File: src/rtl/laser_pkg.sv
// Shared constants, point type and loader state encoding for the LASER engine.
package laser_pkg;

    localparam int NUM_PTS   = 40;
    localparam int COORD_W   = 4;
    localparam int PT_ADDR_W = 6;
    localparam int GRID_DIM  = 16;

    typedef struct packed {
        logic [COORD_W-1:0] x;
        logic [COORD_W-1:0] y;
    } point_t;

    typedef enum logic {
        LOAD = 1'b0,
        FULL = 1'b1
    } loader_state_e;

endpackage

File: src/rtl/laser_pt_regfile.sv
// Point storage for one frame: single write port plus a registered read port
// that returns zero for indices beyond the frame.
module laser_pt_regfile #(
    parameter int NUM_PTS = 40,
    parameter int COORD_W = 4,
    parameter int ADDR_W  = 6
) (
    input  logic               clk,
    input  logic               rst,
    input  logic               wr_en,
    input  logic [ADDR_W-1:0]  wr_addr,
    input  logic [COORD_W-1:0] wr_x,
    input  logic [COORD_W-1:0] wr_y,
    input  logic [ADDR_W-1:0]  rd_addr,
    output logic [COORD_W-1:0] rd_x,
    output logic [COORD_W-1:0] rd_y
);

    localparam logic [ADDR_W-1:0] LAST_IDX = ADDR_W'(NUM_PTS - 1);

    logic [COORD_W-1:0] mem_x [NUM_PTS];
    logic [COORD_W-1:0] mem_y [NUM_PTS];
    logic [COORD_W-1:0] rd_x_q, rd_x_d;
    logic [COORD_W-1:0] rd_y_q, rd_y_d;

    // Storage is deliberately left out of reset; contents are rewritten before use.
    always_ff @(posedge clk) begin
        if (wr_en && (wr_addr <= LAST_IDX)) begin
            mem_x[wr_addr] <= wr_x;
            mem_y[wr_addr] <= wr_y;
        end
    end

    always_comb begin
        rd_x_d = '0;
        rd_y_d = '0;
        if (rd_addr <= LAST_IDX) begin
            rd_x_d = mem_x[rd_addr];
            rd_y_d = mem_y[rd_addr];
        end
    end

    always_ff @(posedge clk) begin
        if (rst) begin
            rd_x_q <= '0;
            rd_y_q <= '0;
        end else begin
            rd_x_q <= rd_x_d;
            rd_y_q <= rd_y_d;
        end
    end

    assign rd_x = rd_x_q;
    assign rd_y = rd_y_q;

endmodule

File: src/rtl/laser_point_loader.sv
// Frame loader for the LASER engine: collects NUM_PTS points, holds them until RELEASE.
// Optional occupancy bitmap enabled by defining LASER_OCCUPANCY_EN.
module laser_point_loader #(
    parameter int NUM_PTS = 40,
    parameter int COORD_W = 4,
    parameter int ADDR_W  = 6
) (
    input  logic               CLK,
    input  logic               RST,
    input  logic               IN_VALID,
    input  logic [COORD_W-1:0] X,
    input  logic [COORD_W-1:0] Y,
    output logic               IN_READY,
    output logic               FRAME_VALID,
    output logic [ADDR_W-1:0]  PT_CNT,
    input  logic [ADDR_W-1:0]  RD_ADDR,
    output logic [COORD_W-1:0] RD_X,
    output logic [COORD_W-1:0] RD_Y,
    input  logic               RELEASE,
    input  logic [COORD_W-1:0] ROW_SEL,
    output logic [15:0]        ROW_BITS
);

    import laser_pkg::*;

    localparam logic [ADDR_W-1:0] LAST_IDX = ADDR_W'(NUM_PTS - 1);

    loader_state_e     state_q, state_d;
    logic [ADDR_W-1:0] cnt_q, cnt_d;
    logic              accept;
    logic              release_ok;

    // Counter stops at NUM_PTS because FULL never increments it.
    always_comb begin
        state_d    = state_q;
        cnt_d      = cnt_q;
        accept     = 1'b0;
        release_ok = 1'b0;
        case (state_q)
            LOAD: begin
                if (IN_VALID && !RST) begin
                    accept = 1'b1;
                    cnt_d  = cnt_q + ADDR_W'(1);
                    if (cnt_q == LAST_IDX) begin
                        state_d = FULL;
                    end
                end
            end
            FULL: begin
                if (RELEASE) begin
                    release_ok = 1'b1;
                    cnt_d      = '0;
                    state_d    = LOAD;
                end
            end
            default: begin
                state_d = LOAD;
                cnt_d   = '0;
            end
        endcase
    end

    always_ff @(posedge CLK) begin
        if (RST) begin
            state_q <= LOAD;
            cnt_q   <= '0;
        end else begin
            state_q <= state_d;
            cnt_q   <= cnt_d;
        end
    end

    assign IN_READY    = (state_q == LOAD) && !RST;
    assign FRAME_VALID = (state_q == FULL);
    assign PT_CNT      = cnt_q;

    laser_pt_regfile #(
        .NUM_PTS (NUM_PTS),
        .COORD_W (COORD_W),
        .ADDR_W  (ADDR_W)
    ) u_regfile (
        .clk     (CLK),
        .rst     (RST),
        .wr_en   (accept),
        .wr_addr (cnt_q),
        .wr_x    (X),
        .wr_y    (Y),
        .rd_addr (RD_ADDR),
        .rd_x    (RD_X),
        .rd_y    (RD_Y)
    );

`ifdef LASER_OCCUPANCY_EN
    logic [GRID_DIM-1:0][GRID_DIM-1:0] occ_q, occ_d;
    logic [GRID_DIM-1:0]               row_bits_q, row_bits_d;

    // Row read samples the pre-update bitmap, so same-cycle writes are not visible yet.
    always_comb begin
        occ_d      = occ_q;
        row_bits_d = occ_q[ROW_SEL];
        if (release_ok) begin
            occ_d = '0;
        end else if (accept) begin
            occ_d[Y][X] = 1'b1;
        end
    end

    always_ff @(posedge CLK) begin
        if (RST) begin
            occ_q      <= '0;
            row_bits_q <= '0;
        end else begin
            occ_q      <= occ_d;
            row_bits_q <= row_bits_d;
        end
    end

    assign ROW_BITS = row_bits_q;
`else
    logic unused_row_sel;

    assign unused_row_sel = ^ROW_SEL;
    assign ROW_BITS       = '0;
`endif

endmodule

File: config.mk
export PLATFORM = ihp-sg13g2
export DESIGN_NAME = laser_point_loader
export DESIGN_NICKNAME = d
export VERILOG_FILES = /design/src/rtl/laser_pkg.sv /design/src/rtl/laser_pt_regfile.sv /design/src/rtl/laser_point_loader.sv
export SDC_FILE = /design/constraint.sdc
export NUM_CORES = 1
export LEC_CHECK = 0
export ABC_CLOCK_PERIOD_IN_PS = 2120
export CAP_MARGIN = 25
export CELL_PAD_IN_SITES_DETAIL_PLACEMENT = 2
export CELL_PAD_IN_SITES_GLOBAL_PLACEMENT = 2
export CORE_MARGIN = 30
export CORE_UTILIZATION = 53
export CTS_BUF_LIST = sg13g2_buf_2
export DETAILED_ROUTE_END_ITERATION = 7
export DONT_BUFFER_PORTS = 1
export GPL_TIMING_DRIVEN = 0
export PLACE_DENSITY = 0.9
export SLEW_MARGIN = 15
export SYNTH_ARGS = -nofsm -noshare
export SYNTH_HDL_FRONTEND = slang
export SYNTH_HIERARCHICAL = 1
export SYNTH_SLANG_ARGS = --single-unit
export TNS_END_PERCENT = 20
File: constraint.sdc
create_clock -name CLK -period 2.12 [get_ports CLK]
set_clock_uncertainty 0.15 [all_clocks]
set_input_delay 0.106 -clock CLK [delete_from_list [all_inputs] [get_ports CLK]]
set_output_delay 0.106 -clock CLK [all_outputs]
set_load 0.1 [all_outputs]
==> key figures, run 1 <==
Setup path
  – Crit end category: flop
  – Worst flop-to-flop path startpoint: PT_CNT[2]$_SDFFE_PP0P_
  – Crit path max fanout: 8
  – R2R cell count: 6
  – Setup Crit Path Kind: in2reg
  – Critical path arrival: 2290 ps
  – CP Data Required Time: ~2300 ps
  – Reg2reg setup slack: around 110 ps
  – Worst Setup Start Kind: input pin
  – Reg2Reg Capture Point: u_regfile/mem_x[12][1]$_DFFE_PP_

Layout
  – Share of cells above drive strength 1: between 10% and 20%
  – Filler cells: between 2000 and 3000
  – Post-Layout Inst Area: between 30000 and 40000 µm²
  – Synth-to-layout area growth: 15.1%
  – Final core utilization: 61.2%
  – Nets: between 1500 and 2000

Floorplan
  – Die Width: 295 µm
  – Die height: around 300 µm
  – Core Area: approximately 55000 µm²
  – # IOs: 54
  – Tap Count: 0
  – Starting Density: a little over half
  – Die ar.: a little under 90000 µm²
  – Floorplan row count: slightly above 60

Outcome
  – Status: finished, violations left
  – Failing checks: fanout limit

Timing
  – Final slew viol count: 0
  – Final setup fails: 0
  – Post-route minimum period: 2070 ps
  – Max-fanout violation count: 1
  – Final hold viol count: 0
  – Worst slew pin tran: roughly 850 ps
  – Period utilisation layout: a little over nine tenths
  – Peak Freq: around 0.48 GHz
  – Slew headroom: 66.1%

Logic synthesis
  – Xor/xnor share of the synthesized area: 0%
  – Synth Instances: 1130
  – Area leader, netlist: dfrbpq_1
  – Cell Area, Synth: 29200 µm²
  – Main synth FF type: dfrbpq_1
  – Mux cell area share after synthesis: between 30% and 40%
  – Top post-synthesis cells by area: dfrbpq_1 56%, mux2_1 23%, mux4_1 8.4%, buf_8 2.1%, buf_1 1.5%
  – Yosys warns: 4
  – Simple-gate share of the synthesized area: around 5%
  – Compound-cell area share of the yosys netlist: a little under 2%
  – Syn_area_per_cell: approximately 26 µm²
  – Main combinational cell family by area after synthesis: multiplexers
  – Yosys reg bits: between 300 and 400
  – Seq/Total Area, Yosys: 56.2%
  – Number of library cell types mapped by synthesis: 33
  – Commonest cells in the netlist: 363 x mux2_1, 335 x dfrbpq_1, 64 x mux4_1
  – Most numerous cell in the Yosys netlist: mux2_1
  – Post-synth top area share: around 56%

Power
  – VDD IR max: about 6300 µV
  – P per Cell Area: between 300 and 400 nW/µm²
  – Leak: between 1000 and 1500 nW

Job
  – Max Cap Violations: 0

Clock network
  – CTS Buf Count: 95
  – H-tree depth: 4
  – Clk root buf: buf_2
  – Worst-Skew Late Latency: ~530 ps
  – Clk slew on worst S/H paths: approximately 60 ps
  – TritonCTS clock tree: built
  – Clk sinks: ~340
  – CTS Buffer Depth: 3

GRT
  – Metal3 Use GR: 16.9%
  – Grt Metal2 use: between 20% and 30%
  – Global route total overflow: 0
  – GRT busiest layer: Metal2
  – GR Util All Layers: approximately 11%
  – Pin count of the biggest net entering global routing: 17
  – Initial antenna violation count: 1
  – Vias in the first global route: 11399
  – Metal4 global-route usage: 0.308%
  – Global-route wire length before repair: 103000 µm

Route
  – Routed len/inst: around 43 µm
  – Routed Antenna Nets: 0
  – Post-Route WL: about 73000 µm
  – DRC Markers: 0
  – Initial DRC count: 606
  – Vias/cell: 6.20
  – Routed vias: ~11000
  – TritonRoute pass-1 iters: 4

Place
  – DP Wirelength: roughly 54000 µm
  – IO buf count: 0
  – Placed cell areas: roughly 32000 µm²
  – Placer congestion estimate: between 0.5 and 0.6

Hold path
  – Min-delay worst type: in2reg
  – Hold Path Sink: u_regfile/rd_y[0]$_SDFF_PP0_
  – Hold depth: 6
  – Worst Min Path Start: RD_ADDR[0]
[critical path, stage by stage]
cell and delay [ps]:
buf_8 60, buf_1 320, buf_4 230, buf_1 280, buf_2 210, buf_1 340, nand2_1 120, nand3_1 120
nand3_1 270, o21ai_1 210
[per-stage QoR]
stage / setup slack [ps] / hold slack (ps) / std cells / setup TNS, ps / power (mW)
6_report: 52.0 / 60.3 / 1696 / 0 / 12.3
5_1_grt: -0.714 / 5.40 / 1696 / -0.714 / 12.6
4_1_cts: 44.6 / 13.1 / 1693 / 0 / 12.3
3_5_place_dp: -442 / 106 / 1539 / -14220 / 9.81
3_3_place_gp: -186 / 95.8 / 1478 / -10670 / 9.73
2_1_floorplan: 353 / 84.3 / 1478 / 0 / 9.54
[metal layers]
layer,wire (µm),vias to the layer above,part of all wire [%]
Metal3,31300,204,43
Metal1,-,5100,-
Metal5,32,-,0.044
Metal2,39500,5213,54
Metal4,2090,2,2.9
[how the worst max path moves through the flow]
stage	start	endpoint	slack [ps]	depth (start not counted)
floorplan	FRAME_VALID$_SDFF_PP0_	u_regfile/mem_x[33][0]$_DFFE_PP_	350	8
global placement	FRAME_VALID$_SDFF_PP0_	u_regfile/mem_x[35][2]$_DFFE_PP_	-190	8
detailed placement	RD_ADDR[2]	u_regfile/rd_y[2]$_SDFF_PP0_	-440	11
global route	RD_ADDR[1]	u_regfile/rd_x[1]$_SDFF_PP0_	-0.7	10
finish	RD_ADDR[1]	u_regfile/rd_x[1]$_SDFF_PP0_	50	10
CTS	PT_CNT[1]$_SDFFE_PP0P_	u_regfile/mem_y[2][1]$_DFFE_PP_	40	7
[layout make-up]
type | instances | area [µm²] | share of cell area, %
antenna | 2 | 10.9 | 0.0324
tie | 351 | 2550 | 7.58
multi-input combinational | 644 | 11100 | 33.0
clock buffer | 97 | 880 | 2.62
inverter | 13 | 81.6 | 0.243
buffer | 135 | 1590 | 4.74
timing repair buffer | 82 | 777 | 2.31
sequential | 335 | 16400 | 48.9
clock inverter | 37 | 209 | 0.621
[cell families after synthesis]
kind of cell           Yosys count
multiplexers                   428
flip-flops                     335
AND/OR/NAND/NOR                160
buffers and inverters          148
AO/OA/AOI/OAI                   56
other                            3
[where the power goes]
group / switching (mW) / internal (mW)
Clock: 1.66 / 0.952
Sequential: 0.0980 / 8.73
Combinational: 0.512 / 0.381
[cell usage in the layout, fill, tap and decap left out, types with 7 or more instances in the layout]
cell type      Yosys  routed
a21oi_1           10      10
a221oi_1           8       8
and2_1            10      10
buf_1             60     122
buf_2             31     128
buf_4             18      18
buf_8             26      26
dfrbpq_1         335     333
dlygate4sd3_1      0      20
inv_1              9      42
inv_2              3       7
mux2_1           363     363
mux4_1            64      64
nand2_1           24      24
nand2b_1          25      25
nand3_1           30      30
nand4_1            7       7
nor2_1            29      29
nor2_2             8       8
o21ai_1           31      31
or2_1              7       7
tiehi              2     335
tielo              1      16
[sequential cells by signal, summed over array words and instances, names as in the netlist]
name	flops
FRAME_VALID	1
PT_CNT	6
u_regfile/mem_x	160
u_regfile/mem_y	160
u_regfile/rd_x	4
u_regfile/rd_y	4
[repair_timing]
action / 4_1_cts / 5_1_grt
setup endpoints to repair: 100 / 10
gates resized for setup: 1 / 1
hold endpoints to repair: 82 / 1
hold buffers: 19 / 1
setup buffers: 1 / 0
(Power assumes the default switching activity.)
==> run 2: changes to the inputs <==
Settings changed: PLACE_DENSITY 0.9 to 0.95.
==> key figures, run 2 (synthesis results as in run 1) <==
Floorplan
  – Die height: ~300 µm
  – Die Width: about 300 µm
  – Starting Density: a little over half
  – Die ar.: approximately 87000 µm²
  – Floorplan row count: between 60 and 70
  – Tap Count: 0
  – # IOs: 54
  – Core Area: approximately 55000 µm²

Layout
  – Nets: around 1700
  – Post-route insts no fill: around 1700
  – Most common cell after layout, fill and taps aside: mux2_1
  – FF/Latch Area: between 15000 and 20000 µm²
  – Antenna Cells: 0
  – Share of cells above drive strength 1: between 10 and 15%
  – Area of the multi-input gates: around 11000 µm²
  – Synth-to-layout area growth: 15.3%
  – Most frequent cells in the layout: 363 x mux2_1, 335 x tiehi, 332 x dfrbpq_1
  – Filler cells: a little under 3000
  – Post-Layout Inst Area: ~34000 µm²

Timing
  – Final setup TNS: 0 ps
  – Final hold viol count: 0
  – Slew headroom: roughly two thirds
  – RSZ-0062 raised after global routing: true
  – Post-route minimum period: approximately 2100 ps
  – Peak Freq: 0.474 GHz
  – Final setup fails: 0
  – Final slew viol count: 0
  – Max-fanout violation count: 1
  – Worst slew pin tran: 863 ps
  – Final hold slack: 122 ps
  – Period utilisation layout: between 90 and 100%

Clock network
  – CTS Buf Count: 97
  – Clk sinks: 335
  – H-tree depth: 4
  – CTS Buffer Depth: 3
  – TritonCTS clock tree: built
  – Clk slew on worst S/H paths: approximately 70 ps
  – Clk root buf: buf_2
  – Worst-Skew Late Latency: between 500 and 600 ps

Place
  – DP Cell Count: roughly 1500
  – Placed cell areas: between 30000 and 40000 µm²
  – DP Wirelength: around 55000 µm
  – Placer congestion estimate: between 0.5 and 0.6
  – IO buf count: 0

Setup path
  – Worst path bufs/invs: 2
  – CP Cell Sequence: nor2b_2 -> and2_1 -> nor2b_2 -> nand3b_1 -> buf_4 -> nor2_2 -> buf_4 -> mux2_1
  – Reg2reg setup slack: between 9 and 10 ps
  – Delay-heaviest family, CP: simple AND/OR/NAND/NOR gates
  – Crit path max fanout: 8
  – Last element of the critical path: u_regfile/mem_x[33][2]$_DFFE_PP_
  – Reg2Reg Capture Point: u_regfile/mem_x[33][2]$_DFFE_PP_
  – Crit. Startpoint: FRAME_VALID$_SDFF_PP0_
  – Crit-path slowest cell: dfrbpq_2
  – Crit end category: flop
  – CP Data Required Time: between 2000 and 2500 ps
  – Worst stage delay on the critical path: about 350 ps
  – Setup Crit Path Kind: reg2reg
  – Critical path arrival: 2350 ps
  – Worst Setup Start Kind: flop
  – R2R cell count: 8
  – Worst flop-to-flop path startpoint: FRAME_VALID$_SDFF_PP0_
  – Crit path depth: 8

Route
  – Vias/cell: roughly 7
  – DRC Markers: 0
  – Initial DRC count: around 950
  – Routed len/inst: around 52 µm
  – TritonRoute pass-1 iters: 5
  – Routed Antenna Nets: 0
  – Routed vias: around 12000
  – Post-Route WL: slightly below 90000 µm

GRT
  – Global route total overflow: 0
  – GR Util All Layers: roughly an eighth
  – Global-route wire length before repair: between 100000 and 150000 µm
  – Initial antenna violation count: 0
  – Pin count of the biggest net entering global routing: 17
  – Vias in the first global route: around 12000

Power
  – Comb pwr share: under 10%
  – Int Pwr: between 10 and 15 mW
  – Sequential power share: a little over two thirds
  – Leak: roughly 1500 nW
  – P per Cell Area: roughly 380 nW/µm²
  – Net Switching: about 2.6 mW
  – Switching Fraction: roughly 20%
  – VDD IR max: 8560 µV
  – Clock share of power: between 20% and 30%

Hold path
  – Min-delay worst type: in2reg

Outcome
  – Status: finished, violations left
  – Failing checks: fanout limit

Job
  – Max Cap Violations: 0
## run 2: changes by cell type in the layout (fill, tap and decap cells not counted), sizes merged
cell,previous run,this run
inv,50,64
antennanp,2,0
dlygate4sd3,20,19
## run 2: layer usage
metal | track usage [%] | wire length [µm] | vias up
Metal1 | - | - | 5103
Metal2 | 34.6 | 47300 | 6192
Metal3 | 18.2 | 33900 | 589
Metal4 | 1.61 | 6420 | 34
Metal5 | 0.0518 | 354 | -
## run 2: stage by stage
stage / setup slack (ps) / utilization, % / power, mW
after floorplan: 353 / - / 9.54
after global placement: -68.7 / 57.8 / 9.73
after detailed placement: -429 / 58.6 / 9.81
after CTS: 7.35 / 61.3 / 12.4
after global routing: -31.7 / 61.3 / 12.9
final: 9.32 / 61.3 / 12.6
## run 2: power groups by stage
stage	clock [mW]	combinational, mW	sequential, mW
after floorplan	0	0.595	8.94
after global placement	0	0.763	8.96
after detailed placement	0	0.831	8.97
after CTS	2.71	0.877	8.82
after global routing	3.07	0.986	8.81
final	2.87	0.944	8.82
## run 2: tightest hold or removal path, delay by kind of cell
kind | cells | cell delay [ps]
AND/OR/NAND/NOR | 3 | 270
buffers and inverters | 1 | 70
AO/OA/AOI/OAI | 1 | 110
multiplexers | 1 | 160
## run 2: how the worst min path moves through the flow
stage | startpoint | endpoint | slack (ps) | cells after the start
after global placement | RELEASE | FRAME_VALID$_SDFF_PP0_ | 90 | 2
final | RD_ADDR[1] | u_regfile/rd_y[2]$_SDFF_PP0_ | 120 | 6
after CTS | RD_ADDR[0] | u_regfile/rd_x[3]$_SDFF_PP0_ | 70 | 6
after detailed placement | RELEASE | FRAME_VALID$_SDFF_PP0_ | 110 | 2
after floorplan | RELEASE | FRAME_VALID$_SDFF_PP0_ | 80 | 2
after global routing | RD_ADDR[1] | u_regfile/rd_y[2]$_SDFF_PP0_ | 50 | 6
## run 2: what timing repair did
item | CTS | global route
resized for setup | 1 | 3
hold endpoints to repair | 82 | 0
hold buffers | 19 | 0
setup buffers | 1 | 0
endpoints found under the setup margin | 81 | 75
## run 2: cell type report
cell class              count  share of cell area (%)
plain buffers             135                    4.73
clock buffers              97                    2.62
clock inverters            51                   0.847
inverters                  13                   0.243
multi-input cells         644                    32.9
flip-flops and latches    335                    48.8
tie cells                 351                    7.57
repair buffers             81                    2.27
==> run 3: changes to the inputs <==
Settings changed: CORE_UTILIZATION 53 to 30, CTS_BUF_LIST sg13g2_buf_2 to sg13g2_buf_16, PLACE_DENSITY 0.95 to 0.61, TNS_END_PERCENT 20 to default.
==> key figures, run 3 (synthesis results as in run 1) <==
Clock network
  – H-tree depth: 3
  – CTS Buffer Depth: 3
  – Clk slew on worst S/H paths: 20 ps
  – CTS Buf Count: about 50
  – TritonCTS clock tree: built
  – Worst-Skew Late Latency: between 200 and 300 ps
  – Clk sinks: roughly 340
  – Clk root buf: buf_16

Floorplan
  – Die height: roughly 370 µm
  – # IOs: 54
  – Starting Density: a little under a third
  – Core Area: around 97000 µm²
  – Floorplan row count: approximately 80
  – Die ar.: approximately 140000 µm²
  – Die Width: approximately 370 µm
  – Tap Count: 0

Timing
  – Slew headroom: about 66%
  – Final slew viol count: 0
  – Peak Freq: approximately 0.51 GHz
  – Final hold viol count: 0
  – Period utilisation layout: 93.3%
  – Final hold slack: between 30 and 40 ps
  – Final setup fails: 0
  – Post-route minimum period: 1980 ps
  – Worst slew pin tran: 856 ps
  – RSZ-0062 raised after global routing: false
  – Max-fanout violation count: 0

Layout
  – Share of cells above drive strength 1: between 10% and 20%
  – Synth-to-layout area growth: 19.8%
  – Most frequent cells in the layout: 363 x mux2_1, 335 x tiehi, 333 x dfrbpq_1
  – Most common cell after layout, fill and taps aside: mux2_1
  – Final core utilization: 36.2%
  – Nets: approximately 1600
  – Antenna Cells: 0

Setup path
  – Crit path max fanout: 8
  – Crit. Startpoint: RD_ADDR[2]
  – Setup Crit Path Kind: in2reg
  – Critical path arrival: around 2000 ps
  – Worst Setup Start Kind: input pin
  – Crit end category: flop
  – CP Data Required Time: 2110 ps
  – Worst flop-to-flop path startpoint: FRAME_VALID$_SDFF_PP0_

GRT
  – Global route total overflow: 0
  – Global-route wire length before repair: about 100000 µm
  – Pin count of the biggest net entering global routing: 10
  – Initial antenna violation count: 1
  – Vias in the first global route: 11058
  – GR Util All Layers: under 10%

Route
  – TritonRoute pass-1 iters: 4
  – Routed Antenna Nets: 0
  – Vias/cell: 5.95
  – Post-Route WL: approximately 74000 µm
  – Routed vias: 9593
  – Routed len/inst: roughly 46 µm
  – Initial DRC count: about 370
  – DRC Markers: 0

Power
  – VDD IR max: 7290 µV
  – P per Cell Area: 449 nW/µm²
  – Leak: about 4000 nW
  – Tot Pwr: roughly 16 mW

Hold path
  – Min-delay worst type: in2reg
  – Worst Min Path Start: RST

Place
  – IO buf count: 0
  – Placer congestion estimate: roughly 0.47
  – DP Wirelength: between 50000 and 60000 µm

Outcome
  – Status: complete, no violations

Job
  – Max Cap Violations: 0
## run 3: cell count changes in the layout (fill, tap and decap cells not counted), sizes merged
cell / delta
buf: -36
dlygate4sd3: -8
inv: -50
## run 3: through the flow
stage | cells | TNS, ps | cell area (µm²) | worst slack (ps)
2_1_floorplan | 1478 | 0 | 31700 | 353
3_3_place_gp | 1478 | -7070 | 31700 | -133
3_5_place_dp | 1539 | -11380 | 32200 | -564
4_1_cts | 1608 | 0 | 34900 | 48.7
5_1_grt | 1613 | 0 | 35000 | 24.4
6_report | 1613 | 0 | 35000 | 142
## run 3: critical path, stage by stage
cell      delay (ps)
buf_8             60
buf_2            200
buf_8            140
buf_2            210
buf_8            140
buf_1            260
nand2b_1         110
o21ai_1           70
a21oi_1          130
a221oi_1         380
o21ai_1          150
## run 3: layout make-up
class / instances / area (µm²)
Buffer: 135 / 1590
Sequential cell: 335 / 16400
Timing Repair Buffer: 77 / 670
Tie cell: 351 / 2550
Multi-Input combinational cell: 644 / 11100
Clock buffer: 57 / 2590
Clock inverter: 1 / 5.44
Inverter: 13 / 81.6
Fill cell: 6121 / 61600
## run 3: path summary, 6_finish.rpt
kind	endpoint	slack, ps	depth (start not counted)
worst min register to register	u_regfile/mem_y[22][3]$_DFFE_PP_	170	1
worst max-delay path	u_regfile/rd_y[1]$_SDFF_PP0_	140	11
worst min-delay path	u_regfile/rd_x[2]$_SDFF_PP0_	40	3
worst max register to register	u_regfile/mem_x[38][3]$_DFFE_PP_	200	8
## run 3: what timing repair did
item / in CTS / in global routing
pin swaps: 1 / 0
setup buffers: 0 / 5
endpoints found under the hold margin: 21 / 0
resized for setup: 6 / 2
hold buffers: 11 / 0
endpoints found under the setup margin: 70 / 67
## run 3: power by group
part	total [mW]	switching (mW)	internal (mW)
sequential	8.90	0.0942	8.81
clock	5.94	2.03	3.91
combinational	0.874	0.501	0.373
## run 3: layer usage
metal / GRT usage [%] / up-vias / wire [µm]
Metal4: 0.0850 / 2 / 812
Metal5: 0.0640 / - / 185
Metal1: - / 4978 / -
Metal2: 16.5 / 4560 / 38900
Metal3: 11.8 / 53 / 34600
